--- src/rtl/sync_debounce_pkg.sv ---
// Shared types and defaults for the per-bit debounce stage.
// The state encoding is fixed so that the idle state is the reset value of the state flop.
package sync_debounce_pkg;

  typedef enum logic {
    STABLE = 1'b0,
    CHECK  = 1'b1
  } deb_state_t;

  localparam int DEFAULT_CNT_WIDTH = 16;

endpackage

--- src/rtl/sync_debounce_bit.sv ---
// One debounced bit: a stability FSM plus counter, the committed level and its rise/fall pulses.
// commit_o is the combinational commit decision, so the parent can register an aligned change flag.
module sync_debounce_bit
  import sync_debounce_pkg::*;
#(
  parameter int   CNT_WIDTH = DEFAULT_CNT_WIDTH,
  parameter logic RST_VAL   = 1'b0
) (
  input  logic                 clk_i,
  input  logic                 rst_n_i,
  input  logic                 en_i,
  input  logic [CNT_WIDTH-1:0] thr_i,
  input  logic                 dat_i,
  output logic                 dat_o,
  output logic                 rise_o,
  output logic                 fall_o,
  output logic                 commit_o
);

  deb_state_t           state_reg, state_next;
  logic [CNT_WIDTH-1:0] cnt_reg, cnt_next;
  logic                 dat_reg, rise_reg, fall_reg;
  logic                 commit;

  always_comb begin
    state_next = state_reg;
    cnt_next   = cnt_reg;
    commit     = 1'b0;
    if (!en_i) begin
      state_next = STABLE;
      cnt_next   = '0;
    end else begin
      case (state_reg)
        STABLE: begin
          if (dat_i == dat_reg) begin
            cnt_next = '0;
          end else if (thr_i <= CNT_WIDTH'(1)) begin
            commit = 1'b1;
          end else begin
            state_next = CHECK;
            cnt_next   = CNT_WIDTH'(1);
          end
        end
        CHECK: begin
          if (dat_i == dat_reg) begin
            state_next = STABLE;
            cnt_next   = '0;
          end else if (cnt_reg >= thr_i) begin
            // Also covers a threshold lowered below the running count mid-check.
            commit = 1'b1;
          end else begin
            cnt_next = cnt_reg + CNT_WIDTH'(1);
          end
        end
        default: begin
          state_next = STABLE;
          cnt_next   = '0;
        end
      endcase
      if (commit) begin
        state_next = STABLE;
        cnt_next   = '0;
      end
    end
  end

  always_ff @(posedge clk_i or negedge rst_n_i) begin
    if (!rst_n_i) begin
      state_reg <= STABLE;
      cnt_reg   <= '0;
      dat_reg   <= RST_VAL;
      rise_reg  <= 1'b0;
      fall_reg  <= 1'b0;
    end else begin
      state_reg <= state_next;
      cnt_reg   <= cnt_next;
      if (commit) begin
        dat_reg <= dat_i;
      end
      rise_reg <= commit & dat_i;
      fall_reg <= commit & ~dat_i;
    end
  end

  assign dat_o    = dat_reg;
  assign rise_o   = rise_reg;
  assign fall_o   = fall_reg;
  assign commit_o = commit;

endmodule

--- src/rtl/sync_debounce.sv ---
// Per-bit debounce and edge detect for a synchronised bus, with one any-change pulse.
// chg_o is registered from the same commit decisions as rise_o/fall_o so all pulses line up.
module sync_debounce
  import sync_debounce_pkg::*;
#(
  parameter int                    DATA_WIDTH = 1,
  parameter int                    CNT_WIDTH  = DEFAULT_CNT_WIDTH,
  parameter logic [DATA_WIDTH-1:0] RST_VAL    = '0
) (
  input  logic                  clk_i,
  input  logic                  rst_n_i,
  input  logic                  en_i,
  input  logic [CNT_WIDTH-1:0]  thr_i,
  input  logic [DATA_WIDTH-1:0] dat_i,
  output logic [DATA_WIDTH-1:0] dat_o,
  output logic [DATA_WIDTH-1:0] rise_o,
  output logic [DATA_WIDTH-1:0] fall_o,
  output logic                  chg_o
);

  logic [DATA_WIDTH-1:0] commit_vec;
  logic                  chg_reg;

  generate
    for (genvar gi = 0; gi < DATA_WIDTH; gi++) begin : g_bit
      sync_debounce_bit #(
        .CNT_WIDTH (CNT_WIDTH),
        .RST_VAL   (RST_VAL[gi])
      ) u_bit (
        .clk_i    (clk_i),
        .rst_n_i  (rst_n_i),
        .en_i     (en_i),
        .thr_i    (thr_i),
        .dat_i    (dat_i[gi]),
        .dat_o    (dat_o[gi]),
        .rise_o   (rise_o[gi]),
        .fall_o   (fall_o[gi]),
        .commit_o (commit_vec[gi])
      );
    end
  endgenerate

  always_ff @(posedge clk_i or negedge rst_n_i) begin
    if (!rst_n_i) begin
      chg_reg <= 1'b0;
    end else begin
      chg_reg <= |commit_vec;
    end
  end

  assign chg_o = chg_reg;

endmodule
--- config.mk ---
export PLATFORM = asap7
export DESIGN_NAME = sync_debounce
export DESIGN_NICKNAME = d
export VERILOG_FILES = /design/src/rtl/sync_debounce_pkg.sv /design/src/rtl/sync_debounce_bit.sv /design/src/rtl/sync_debounce.sv
export SDC_FILE = /design/constraint.sdc
export NUM_CORES = 1
export LEC_CHECK = 0
export ABC_AREA = 1
export BUFFER_PORTS_ARGS = -buffer_cell BUFx4_ASAP7_75t_R
export CAP_MARGIN = 20
export CORE_UTILIZATION = 45
export CORNER = TC
export CTS_BUF_LIST = BUFx2_ASAP7_75t_R BUFx4_ASAP7_75t_R BUFx8_ASAP7_75t_R
export DETAILED_ROUTE_END_ITERATION = 7
export MAX_ROUTING_LAYER = M5
export PLACE_DENSITY_LB_ADDON = 0.1
export SYNTH_ARGS = -nofsm -noshare
export SYNTH_HDL_FRONTEND = slang
export SYNTH_SLANG_ARGS = --single-unit
export TNS_END_PERCENT = 100
--- constraint.sdc ---
# times in ps, capacitances in fF
create_clock -name clk_i -period 810 [get_ports clk_i]
set_input_delay 81 -clock clk_i [delete_from_list [all_inputs] [get_ports clk_i]]
set_output_delay 81 -clock clk_i [all_outputs]
set_load 2 [all_outputs]
# Yosys cells after proc, flatten, opt, wreduce, memory -nomap -nowiden
# Cells that the tools add are included.
# totals
ff_bits,21
latch_bits,0
ram_bits,0
rom_bits,0
input_bits,20
mem_count,0
# classes
addsub,1
mul,0
div_mod_pow,0
order_cmp,2
eq_ne,3
shift,0
mux,20
bitwise_logic,4
reduce_logical,1
# op_table
op,count
two-way mux 16 bit,6
case mux 16 bit (2 select lines),1
"adder 16 x 1 -> 16 bit, second input constant",1
greater-or-equal comparator 16 bit,1
"<= comparator 16 x 1 -> 1 bit, second input constant",1
two-way mux 1 bit,11
"inequality test 5 bit, second input constant",2
case mux 1 bit (2 select lines),2
bitwise AND 1 bit,2
NOT 1 bit,2
AND reduction 2 bit,1
== test 1 bit,1

# Logic depth before layout (Yosys ltp)
# Gate-level depths: netlist of run 1.
# depth
depth_word,7
depth_mapped,10

# Modules after synthesis
# Synthesis of run 1 repeated with hierarchy kept, for this count alone.
# unflattened
cells_unflattened,210
hier_area_um2,28.577
# by_module_without_submodules
mod,n_inst,cells_each,area_per_inst_um2
sync_debounce_bit,1,207,28.081
sync_debounce,1,3,0.496

# Least setup slack after synthesis of run 1
# Ideal clock, no wire load.
# synth_timing
kind,flip-flop to flip-flop
from,reg g_bit[0].u_bit.cnt_reg[1]
to,reg g_bit[0].u_bit.cnt_reg[12]
setup_ps,25.2
arrival_ps,270.7
required_ps,784.8
setup_slack_ps,514.1
stages_incl_launch_ff,9
path_buffers,0
cell_sequence,DFFASRHQNx1 NOR2x1 NAND3x1 NOR2x1 NAND3x1 NOR2x1 NAND2x1 XOR2x2 NOR2x1
# synth_between
elab_chain_cells,7
word_cells_on_any_way,14
# synth_rtl
item,line,source
start: declaration,sync_debounce_bit.sv:21,"logic [CNT_WIDTH-1:0] cnt_reg, cnt_next;"
start signal: assignment,sync_debounce_bit.sv:76,cnt_reg <= cnt_next;
greater-or-equal comparator 16 bit,sync_debounce_bit.sv:48,end else if (cnt_reg >= thr_i) begin
two-way mux 1 bit,sync_debounce_bit.sv:48,
two-way mux 1 bit,sync_debounce_bit.sv:45,if (dat_i == dat_reg) begin
case mux 1 bit (2 select lines),sync_debounce_bit.sv:33,case (state_reg)
two-way mux 1 bit,sync_debounce_bit.sv:29,if (!en_i) begin
two-way mux 16 bit *,sync_debounce_bit.sv:60,if (commit) begin
two-way mux 16 bit *,sync_debounce_bit.sv:29,
net g_bit[0].u_bit.cnt_next[12],sync_debounce_bit.sv:21,
# The timed path passes the listed nets; every way through them passes the cells marked *. The select of a mux whose other input is x is not followed.
# A chain may end at the register's enable or synchronous reset.

# Final worst setup path of run 1
# layout_timing
from,reg g_bit[0].u_bit.cnt_reg[0]
to,reg g_bit[0].u_bit.cnt_reg[12]
# Same word-level chain as after synthesis.

==> results of run 1 <==
[cells by family after synthesis]
group	count (synthesis)	share of synthesized area [%]
compound gates	26	11.9
xor+xnor	20	12.7
buf+inv	30	7.25
flops	21	31.4
other cells	1	0.173
simple gates	91	36.6
[layout by cell type, fill, tap and decap left out]
| master | Yosys | layout |
|---|---|---|
| OR3x1 | 2 | 2 |
| NOR3x2 | 1 | 1 |
| AOI21x1 | 6 | 6 |
| XNOR2x2 | 5 | 5 |
| OA21x2 | 3 | 3 |
| NAND2x1 | 18 | 18 |
| NOR2x2 | 3 | 3 |
| INVx4 | 0 | 1 |
| NAND3x1 | 6 | 6 |
| BUFx2 | 3 | 3 |
| AOI22x1 | 1 | 1 |
| AND2x2 | 3 | 3 |
| DFFASRHQNx1 | 21 | 21 |
| TIEHIx1 | 1 | 21 |
| AND4x1 | 2 | 2 |
| OAI21x1 | 16 | 16 |
| NOR2x1 | 42 | 42 |
| NOR3x1 | 3 | 3 |
| XOR2x2 | 15 | 15 |
| NAND2x2 | 2 | 2 |
| OR4x1 | 5 | 5 |
| AND2x4 | 1 | 1 |
| AND3x1 | 3 | 3 |
| INVx1 | 21 | 21 |
| BUFx4 | 0 | 23 |
[final timing paths]
path	slack [ps]	endpoint	start	depth (start not counted)
hold / removal	33	g_bit[0].u_bit.cnt_reg[3]	rst_n_i	1
max in group asynchronous	758	g_bit[0].u_bit.dat_o	rst_n_i	1
setup reg to reg	488	g_bit[0].u_bit.cnt_reg[12]	g_bit[0].u_bit.cnt_reg[0]	8
setup / recovery	488	g_bit[0].u_bit.cnt_reg[12]	g_bit[0].u_bit.cnt_reg[0]	8
hold reg to reg	77	g_bit[0].u_bit.dat_o	g_bit[0].u_bit.dat_o	3
min in group clk_i	51	g_bit[0].u_bit.fall_o	dat_i	2
[area by class of cell]
| type | instances | area (µm²) |
|---|---|---|
| tie | 21 | 0.919 |
| fill | 294 | 24.8 |
| inverter | 21 | 0.919 |
| clock inverter | 1 | 0.0875 |
| tap | 54 | 1.57 |
| sequential | 21 | 7.96 |
| clock buffer | 3 | 0.219 |
| multi-input combinational | 137 | 15.5 |
| timing repair buffer | 23 | 2.35 |
[through the flow]
stage                     instances  total power [µW]  hold slack, ps  setup slack [ps]  util (%)
after global routing            281              43.7            30.5               476      54.3
after floorplan                 209              23.5            59.8               514         -
after detailed placement        277              28.1            79.9               475      53.8
after CTS                       281              42.5            32.4               488      54.3
final                           281              42.0            32.6               488      54.3
after global placement          277              28.0            78.1               478      53.8
[metal layers]
| layer | share of wire [%] | global-route usage [%] | wire length, µm |
|---|---|---|---|
| M6 | 0 | - | 0 |
| M7 | 0 | - | 0 |
| M3 | 52 | 12.8 | 210 |
| M4 | 5.7 | 1.75 | 23 |
| M5 | 4.2 | 1.54 | 17 |
| M2 | 38 | 12.8 | 155 |
[cells in the mapped netlist (5+ instances only)]
library cell	instances
NAND3x1	6
XNOR2x2	5
INVx1	21
NOR2x1	42
OAI21x1	16
DFFASRHQNx1	21
OR4x1	5
AOI21x1	6
NAND2x1	18
XOR2x2	15
[where the power goes]
part	internal, µW	leakage (µW)	switching, µW
clock	4.46	0.000307	10.1
sequential	16.9	0.00298	0.215
combinational	4.68	0.0168	5.70
==> qor.csv, run 1 <==
stage;metric;value;unit
global_route;grt_pass1_wl;698;µm
place;numPortBuffers;23;
setup_path;max_stage_delay;83;ps
final_layout;num_antenna_cells;0;
yosys;ys_async_sr_fraction;100;%
sta;fin_skew;4.60;ps
yosys;post-synth-top-area-cell;DFFASRHQNx1;
sta;fmax;3110;MHz
power_and_ir_drop;p_leak;0.0201;µW
sta;period_share;39.8;%
route;firstDrtPassIters;3;
setup_path;critPathKind;flop to flop;
global_route;grt_max_degree;22;
route;via_per_inst;5.60;
setup_path;cp_top_family;simple AND/OR/NAND/NOR gates;
final_layout;area_growth;16.5;%
clock_tree;hold_buffers;0;
global_route;gr-total-overflow;0;
clock_tree;cts_tree;done;
route;drt_iter0_drc;8;
die;fp-row-count;27;
clock_tree;post-cts-setup-buffers;0;
setup_path;cp_cell_sequence;NOR2x1, NAND3x1, NOR2x1, NAND3x1, NOR2x1, NAND2x1, XOR2x2, NOR2x1;
yosys;syn_area_per_cell;0.134;µm²
die;fp.dieH;9.50;µm
die;io_pins;24;
setup_path;cp_data_arrival_time;355;ps
place;hpwl;345;µm
flow_run;max_cap_viol_count;0;
clock_tree;h-tree-depth;1;
sta;drv_slew;0;
final_layout;drive_gt1_share;26.4;%
sta;fin_crit;322;ps
yosys;synth_top_area_share;31.4;%
sta;tightest_slew;105;ps
run_status;status;finished clean;
die;die_x;9.50;µm
place;gp_congestion;0.553;
place;placed_area;29.2;µm²
sta;hold_viol_final;0;
setup_path;cp_max_fo;4;
yosys;yosysWarnings;1;
clock_tree;numCtsBuffers;3;
final_layout;final_cell_area;29.5;µm²
yosys;synth.area.top_cells;DFFASRHQNx1 31%, NOR2x1 14%, XOR2x2 9.5%;
setup_path;cp.required;843;ps
clock_tree;root_buffer;BUFx2;
setup_path;crit_path_end_kind;flop;
yosys;seq_area_frac_synth;31.4;%
global_route;grt.total_usage;7.78;%
setup_path;crit_top_cell;NOR2x1;
die;initial_utilization;46.6;%
min_path;hp-class;primary input to asynchronous set/reset pin;
clock_tree;cts.sinks;21;
route;drc;0;
clock_tree;path_clk_slew;38;ps
yosys;synthCells;189;
yosys;synthFlopType;DFFASRHQNx1;
setup_path;path_buf_inv;0;
yosys;ys_ff_latch;21;
route;wl;406;µm
route;wl_per_cell;1.44;µm
clock_tree;worstSkewPairLatency;49;ps
sta;timing.slew.headroom;67.2;%
sta;tns;0;ps
die;dieArea;90.3;µm²
clock_tree;cts_buffer_depth;2;
die;core;54.3;µm²
yosys;synth_cell_types;25;
final_layout;largest_reg_flops;16;
sta;rsz0062_at_grt;no;
route;vias;1575;
power_and_ir_drop;peakVddDrop;0.000554;V
setup_path;cp-start-kind;flop;
clock_tree;cts-resized-gates;0;
global_route;grt_pass1_vias;1614;
route;postRouteAntennaNets;0;
yosys;mappedNetlistArea;25.3;µm²
setup_path;cpMaxStageDelayCell;DFFASRHQNx1;
sta;finalSetupViolations;0;
power_and_ir_drop;power_per_cell_area;1420;nW/µm²
final_layout;finalNetCount;248;
No activity file was read; power rests on OpenSTA's default activity.
==> inputs of run 2 (changes only) <==
Clock period 810 ps to 293 ps, I/O delays scaled along.
==> run 2 against run 1 <==
  * Clock power grew to 2.6 times the previous value
  * Highest routed layer unchanged
  * Critical path depth is 1 lower
  * Hold slack worse by 25 ps
==> qor.csv, run 2 (synthesized netlist as in run 1, its figures left out) <==
stage;metric;value;unit;change
run_status;status;finished clean;;unchanged
sta;drv_slew;0;;unchanged
power_and_ir_drop;clkPwrFrac;32.6;%;was 34.6%
final_layout;area_growth;25.8;%;was 16.5%
route;via_per_inst;5.48;;was 5.60
route;firstDrtPassIters;4;;was 3
final_layout;fin_cells;308;;was 281
route;drt_iter0_drc;19;;was 8
setup_path;cp_cell_sequence;NOR2x1, NAND3x1, NOR3x1, NAND3x1, BUFx3, AND3x1, AND3x1;;was NOR2x1, NAND3x1, NOR2x1, NAND3x1, NOR2x1, NAND2x1, XOR2x2, NOR2x1
final_layout;finalNetCount;275;;was 248
clock_tree;h-tree-depth;1;;unchanged
power_and_ir_drop;p_sw_share;37.2;%;was 38.0%
route;drc;0;;unchanged
route;m2Wirelength;163;µm;was 155 µm
clock_tree;cts_buffer_depth;2;;unchanged
setup_path;cp.required;324;ps;was 843 ps
sta;finalSetupViolations;0;;unchanged
sta;rsz0062_at_grt;yes;;was no
final_layout;fill_cells;309;;was 294
route;wl_per_cell;1.44;µm;about the same
die;fp-row-count;27;;unchanged
setup_path;cp-start-kind;flop;;unchanged
final_layout;multiInputGateArea;15.5;µm²;unchanged
final_layout;drive_gt1_share;34.3;%;was 26.4%
global_route;gr-total-overflow;0;;unchanged
die;io_pins;24;;unchanged
die;core;54.3;µm²;unchanged
global_route;grt.total_usage;8.42;%;was 7.78%
clock_tree;numCtsBuffers;3;;unchanged
setup_path;crit_path_end_kind;flop;;unchanged
setup_path;cpMaxStageDelayCell;DFFASRHQNx1;;unchanged
clock_tree;root_buffer;BUFx2;;unchanged
final_layout;largest_reg_flops;16;;unchanged
power_and_ir_drop;p_int;72.2;µW;was 26.0 µW
final_layout;seqCellArea;7.96;µm²;unchanged
die;dieArea;90.3;µm²;unchanged
setup_path;cp_max_fo;5;;was 4
global_route;grt_pass1_vias;1760;;was 1614
route;postRouteAntennaNets;0;;unchanged
route;wl;442;µm;was 406 µm
die;die_x;9.50;µm;unchanged
clock_tree;cts-resized-gates;0;;unchanged
place;numPortBuffers;23;;unchanged
route;m3_length;238;µm;was 210 µm
sta;timing.slew.headroom;71.7;%;was 67.2%
sta;tns;0;ps;unchanged
power_and_ir_drop;p_leak;0.0253;µW;was 0.0201 µW
place;hpwl;385;µm;was 345 µm
power_and_ir_drop;power_per_cell_area;3610;nW/µm²;was 1420 nW/µm²
setup_path;cp_data_arrival_time;321;ps;was 355 ps
clock_tree;cts.sinks;21;;unchanged
global_route;grt_pass1_wl;748;µm;was 698 µm
power_and_ir_drop;power_frac_comb;26.5;%;was 24.7%
sta;fin_crit;290;ps;was 322 ps
power_and_ir_drop;power_switching;42.8;µW;was 16.0 µW
flow_run;max_cap_viol_count;0;;unchanged
sta;hold_viol_final;0;;unchanged
final_layout;layout_commonest_cell;NOR2x1;;unchanged
clock_tree;path_clk_slew;36;ps;was 38 ps
die;fp.dieH;9.50;µm;unchanged
sta;period_share;99.1;%;was 39.8%
route;vias;1689;;was 1575
place;gp_congestion;0.588;;was 0.553
final_layout;num_antenna_cells;0;;unchanged
global_route;grt_max_degree;22;;unchanged
die;initial_utilization;46.6;%;unchanged
power_and_ir_drop;sequentialPowerShare;40.9;%;was 40.7%
min_path;hp-class;primary input to flop;;was primary input to asynchronous set/reset pin
place;placed_area;30.9;µm²;was 29.2 µm²
route;m4WireLength;22;µm;was 23 µm
final_layout;final_cell_mix;42 x NOR2x1, 23 x BUFx4, 23 x BUFx3;;was 42 x NOR2x1, 23 x BUFx4, 21 x INVx1, 21 x DFFASRHQNx1, 21 x TIEHIx1
final_layout;final_cell_area;31.9;µm²;was 29.5 µm²
sta;tightest_slew;90.7;ps;was 105 ps
power_and_ir_drop;peakVddDrop;0.00118;V;was 0.000554 V
setup_path;max_stage_delay;83;ps;about the same
setup_path;critPathKind;flop to flop;;unchanged
place;dpl.cell_count;296;;was 277
clock_tree;cts_tree;done;;unchanged
clock_tree;worstSkewPairLatency;48;ps;was 49 ps
sta;fmax;3440;MHz;was 3110 MHz
sta;fin_skew;4.29;ps;was 4.60 ps
==> run 2: cell count changes in the layout (fill, tap and decap cells not counted) <==
cell / previous run / this run
BUFx3: 0 / 23
INVx4: 1 / 0
BUFx2: 3 / 6
INVx2: 0 / 1
BUFx6f: 0 / 1
==> run 2: cell type report <==
type / instances / area share [%]
clock buffer: 3 / 0.686
multi-input combinational: 137 / 48.6
sequential: 21 / 25.0
tie: 21 / 2.88
clock inverter: 1 / 0.183
inverter: 21 / 2.88
tap: 54 / 4.94
timing repair buffer: 50 / 14.8
==> run 2: metal layers <==
layer  global-route usage (%)  up-vias  share of wire, %
M1                          -      699                 -
M2                       13.4      913                37
M3                       14.5       59                54
M4                       1.75       18               5.0
M5                       1.49        0               3.8
M6                          -        0                 0
M7                          -        -                 0
==> run 2: final timing paths <==
check | startpoint | end | slack [ps] | depth (start not counted)
worst max-delay path | g_bit[0].u_bit.cnt_reg[3] | g_bit[0].u_bit.cnt_reg[9] | 3 | 7
max in group asynchronous | rst_n_i | g_bit[0].u_bit.cnt_reg[11] | 243 | 3
worst max register to register | g_bit[0].u_bit.cnt_reg[3] | g_bit[0].u_bit.cnt_reg[9] | 3 | 7
min in group asynchronous | rst_n_i | g_bit[0].u_bit.cnt_reg[3] | 24 | 3
worst min-delay path | en_i | g_bit[0].u_bit.cnt_reg[4] | 8 | 2
worst min register to register | g_bit[0].u_bit.dat_o | g_bit[0].u_bit.dat_o | 76 | 3
==> run 2: power by group through the flow <==
stage                     clock network (µW)  registers (µW)  logic [µW]
final                                   37.5            47.0        30.5
after global routing                    39.8            47.0        32.0
after CTS                               38.0            47.0        30.6
after detailed placement                   0            48.8        29.9
after global placement                     0            48.8        29.3
after floorplan                            0            49.0        16.0
==> run 2: timing repair <==
action,in CTS,in global routing
hold buffers,3,0
endpoints found under the setup margin,0,6
setup buffers,0,5
hold endpoints to repair,22,0
==> run 2: metrics by stage <==
| step | hold WS [ps] | setup slack, ps | power [µW] | util [%] |
|---|---|---|---|---|
| floorplan | 8.14 | -2.91 | 65.0 | - |
| global placement | 41.0 | 8.62 | 78.1 | 57.0 |
| detailed placement | 40.9 | 5.00 | 78.7 | 57.0 |
| CTS | 7.76 | 2.15 | 116 | 57.9 |
| global route | 7.50 | -4.64 | 119 | 58.7 |
| finish | 8.08 | 2.60 | 115 | 58.7 |
==> run 2: critical path, delay by kind of cell, from the launching register on <==
kind / cells / cell delay (ps)
simple gates: 6 / 163
flops: 1 / 83
buf+inv: 1 / 26
==> inputs of run 3 (changes only) <==
Clock period 293 ps to 260 ps, I/O delays scaled along.
==> run 3 against run 2 <==
  * Hold slack got worse by 4.4 ps
  * Register-to-register slack got worse by 19 ps
  * Die area did not move
  * Clock skew fell by 0.44 ps
  * Clock-buffer cell count rose by 1
  * Highest routed layer unchanged
  * First-iteration DRC count rose by 11%
  * Wire length rose by 8.8%
  * Sequential share of layout area fell by 1.2 points
  * The flow now finishes with violations (negative setup slack)
==> qor.csv, run 3 (synthesized netlist as in run 1, its figures left out) <==
stage;metric;value;unit;change
setup_path;r2r_start;g_bit[0].u_bit.cnt_reg[2];;was g_bit[0].u_bit.cnt_reg[3]
route;via_per_inst;5.61;;was 5.48
die;initial_utilization;46.6;%;unchanged
route;wl_per_cell;1.48;µm;was 1.44 µm
setup_path;ff2ff_path_depth;8;;was 7
clock_tree;root_buffer;BUFx2;;unchanged
setup_path;rr_endpoint;g_bit[0].u_bit.cnt_reg[12];;was g_bit[0].u_bit.cnt_reg[9]
min_path;hp-class;primary input to flop;;unchanged
final_layout;drive_gt1_share;38.9;%;was 34.3%
min_path;hold_depth;2;;unchanged
sta;period_share;106;%;was 99.1%
run_status;violations;negative setup slack;;
sta;finalSetupViolations;20;;was 0
route;firstDrtPassIters;2;;was 4
min_path;min_from;en_i;;unchanged
route;drt_iter0_drc;21;;was 19
final_layout;area_growth;32.3;%;was 25.8%
power_and_ir_drop;p_leak;0.0290;µW;was 0.0253 µW
die;dieArea;90.3;µm²;unchanged
sta;setup_ws;-15.9;ps;was 2.60 ps
sta;rsz0062_at_grt;yes;;unchanged
global_route;grt_pass1_wl;820;µm;was 748 µm
route;wl;481;µm;was 442 µm
final_layout;layout_commonest_cell;NOR2x1;;unchanged
power_and_ir_drop;power_per_cell_area;4020;nW/µm²;was 3610 nW/µm²
place;numPortBuffers;23;;unchanged
die;die_x;9.50;µm;unchanged
final_layout;final_cell_area;33.5;µm²;was 31.9 µm²
die;fp.dieH;9.50;µm;unchanged
setup_path;cp.required;292;ps;was 324 ps
route;m3_length;248;µm;was 238 µm
final_layout;num_antenna_cells;0;;unchanged
final_layout;final_util;61.7;%;was 58.7%
die;io_pins;24;;unchanged
sta;fin_skew;3.86;ps;was 4.29 ps
clock_tree;cts_tree;done;;unchanged
die;core;54.3;µm²;unchanged
clock_tree;cts_buffer_depth;2;;unchanged
sta;hold_viol_final;0;;unchanged
place;placed_area;32.0;µm²;was 30.9 µm²
sta;timing.slew.headroom;69.3;%;was 71.7%
sta;fmax;3620;MHz;was 3440 MHz
setup_path;cp-start-kind;flop;;unchanged
route;vias;1818;;was 1689
min_path;min_to;g_bit[0].u_bit.cnt_reg[9];;was g_bit[0].u_bit.cnt_reg[4]
clock_tree;worstSkewPairLatency;48;ps;about the same
setup_path;startpoint;g_bit[0].u_bit.cnt_reg[2];;was g_bit[0].u_bit.cnt_reg[3]
power_and_ir_drop;peakVddDrop;0.00142;V;was 0.00118 V
die;fp-row-count;27;;unchanged
setup_path;cp_max_fo;4;;was 5
final_layout;final_cell_mix;41 x NOR2x1, 36 x BUFx3, 23 x BUFx4;;was 42 x NOR2x1, 23 x BUFx4, 23 x BUFx3
run_status;status;finished with violations;;was finished clean
place;hpwl;409;µm;was 385 µm
place;gp_congestion;0.580;;was 0.588
route;drc;0;;unchanged
clock_tree;h-tree-depth;1;;unchanged
final_layout;finalNetCount;291;;was 275
flow_run;max_cap_viol_count;0;;unchanged
global_route;grt_max_degree;22;;unchanged
final_layout;largest_reg_flops;16;;unchanged
clock_tree;path_clk_slew;37;ps;was 36 ps
setup_path;cp_data_arrival_time;308;ps;was 321 ps
setup_path;crit_path_end_kind;flop;;unchanged
setup_path;critPathKind;flop to flop;;unchanged
global_route;gr-total-overflow;0;;unchanged
route;m4WireLength;30;µm;was 22 µm
sta;tns;-227;ps;was 0 ps
sta;fin_crit;276;ps;was 290 ps
sta;drv_slew;0;;unchanged
global_route;grt.total_usage;9.32;%;was 8.42%
clock_tree;cts.sinks;21;;unchanged
setup_path;reg2reg_slack;-16;ps;was 3 ps
global_route;grt_pass1_vias;1860;;was 1760
route;m2Wirelength;181;µm;was 163 µm
route;postRouteAntennaNets;0;;unchanged
final_layout;fill_cells;296;;was 309
clock_tree;numCtsBuffers;3;;unchanged
sta;tightest_slew;98.2;ps;was 90.7 ps
## run 3: how the worst max path moves through the flow
stage / end / depth (start not counted) / slack [ps]
floorplan: g_bit[0].u_bit.cnt_reg[12] / 8 / -31
global placement: g_bit[0].u_bit.cnt_reg[9] / 7 / -16
detailed placement: g_bit[0].u_bit.cnt_reg[1] / 9 / -18
CTS: g_bit[0].u_bit.cnt_reg[13] / 7 / -15
global route: g_bit[0].u_bit.dat_o / 10 / -28
finish: g_bit[0].u_bit.cnt_reg[12] / 8 / -16
## run 3: per-layer routing
metal	part of all wire, %	global-route usage [%]	vias to the layer above
M7	0	-	-
M6	0	-	0
M5	4.2	2.21	0
M4	6.2	1.38	22
M3	52	15.2	84
M2	38	15.8	981
M1	-	-	731
## run 3: repair_timing
item,in CTS,in global routing
hold buffers,3,0
endpoints found under the hold margin,22,0
pin swaps,20,16
setup endpoints to repair,20,21
setup buffers,11,0
gates resized for setup,1,1
## run 3: layout make-up
class	count	area, µm²	area share, %
Timing Repair Buffer	66	6.30	18.8
Multi-Input combinational cell	137	15.6	46.4
Sequential cell	21	7.96	23.7
Tie cell	21	0.919	2.74
Tap cell	54	1.57	4.70
Inverter	21	0.933	2.78
Clock buffer	4	0.292	0.870
## run 3: power breakdown
group	switching [µW]	internal (µW)	total, µW
Combinational	19.2	16.9	36.1
Sequential	0.344	52.6	53.0
Clock	29.9	15.8	45.7
Total	49.5	85.2	135
## run 3: metrics by stage
stage	total power, µW	setup WS (ps)	instances	hold WS (ps)
5_1_grt	139	-28.5	324	1.19
3_5_place_dp	90.1	-17.5	306	37.8
2_1_floorplan	73.3	-30.5	209	4.84
6_report	135	-15.9	324	3.70
4_1_cts	135	-15.3	324	2.88
3_3_place_gp	89.5	-16.5	306	37.3
## run 3: critical path, stage by stage (launching register included)
cell and delay (ps):
DFFASRHQNx1 78, NOR2x1 22, NAND3x1 32, NOR2x1 23, NAND3x1 21, NOR2x1 22, NAND2x1 20, XOR2x2 30
NOR2x1 11
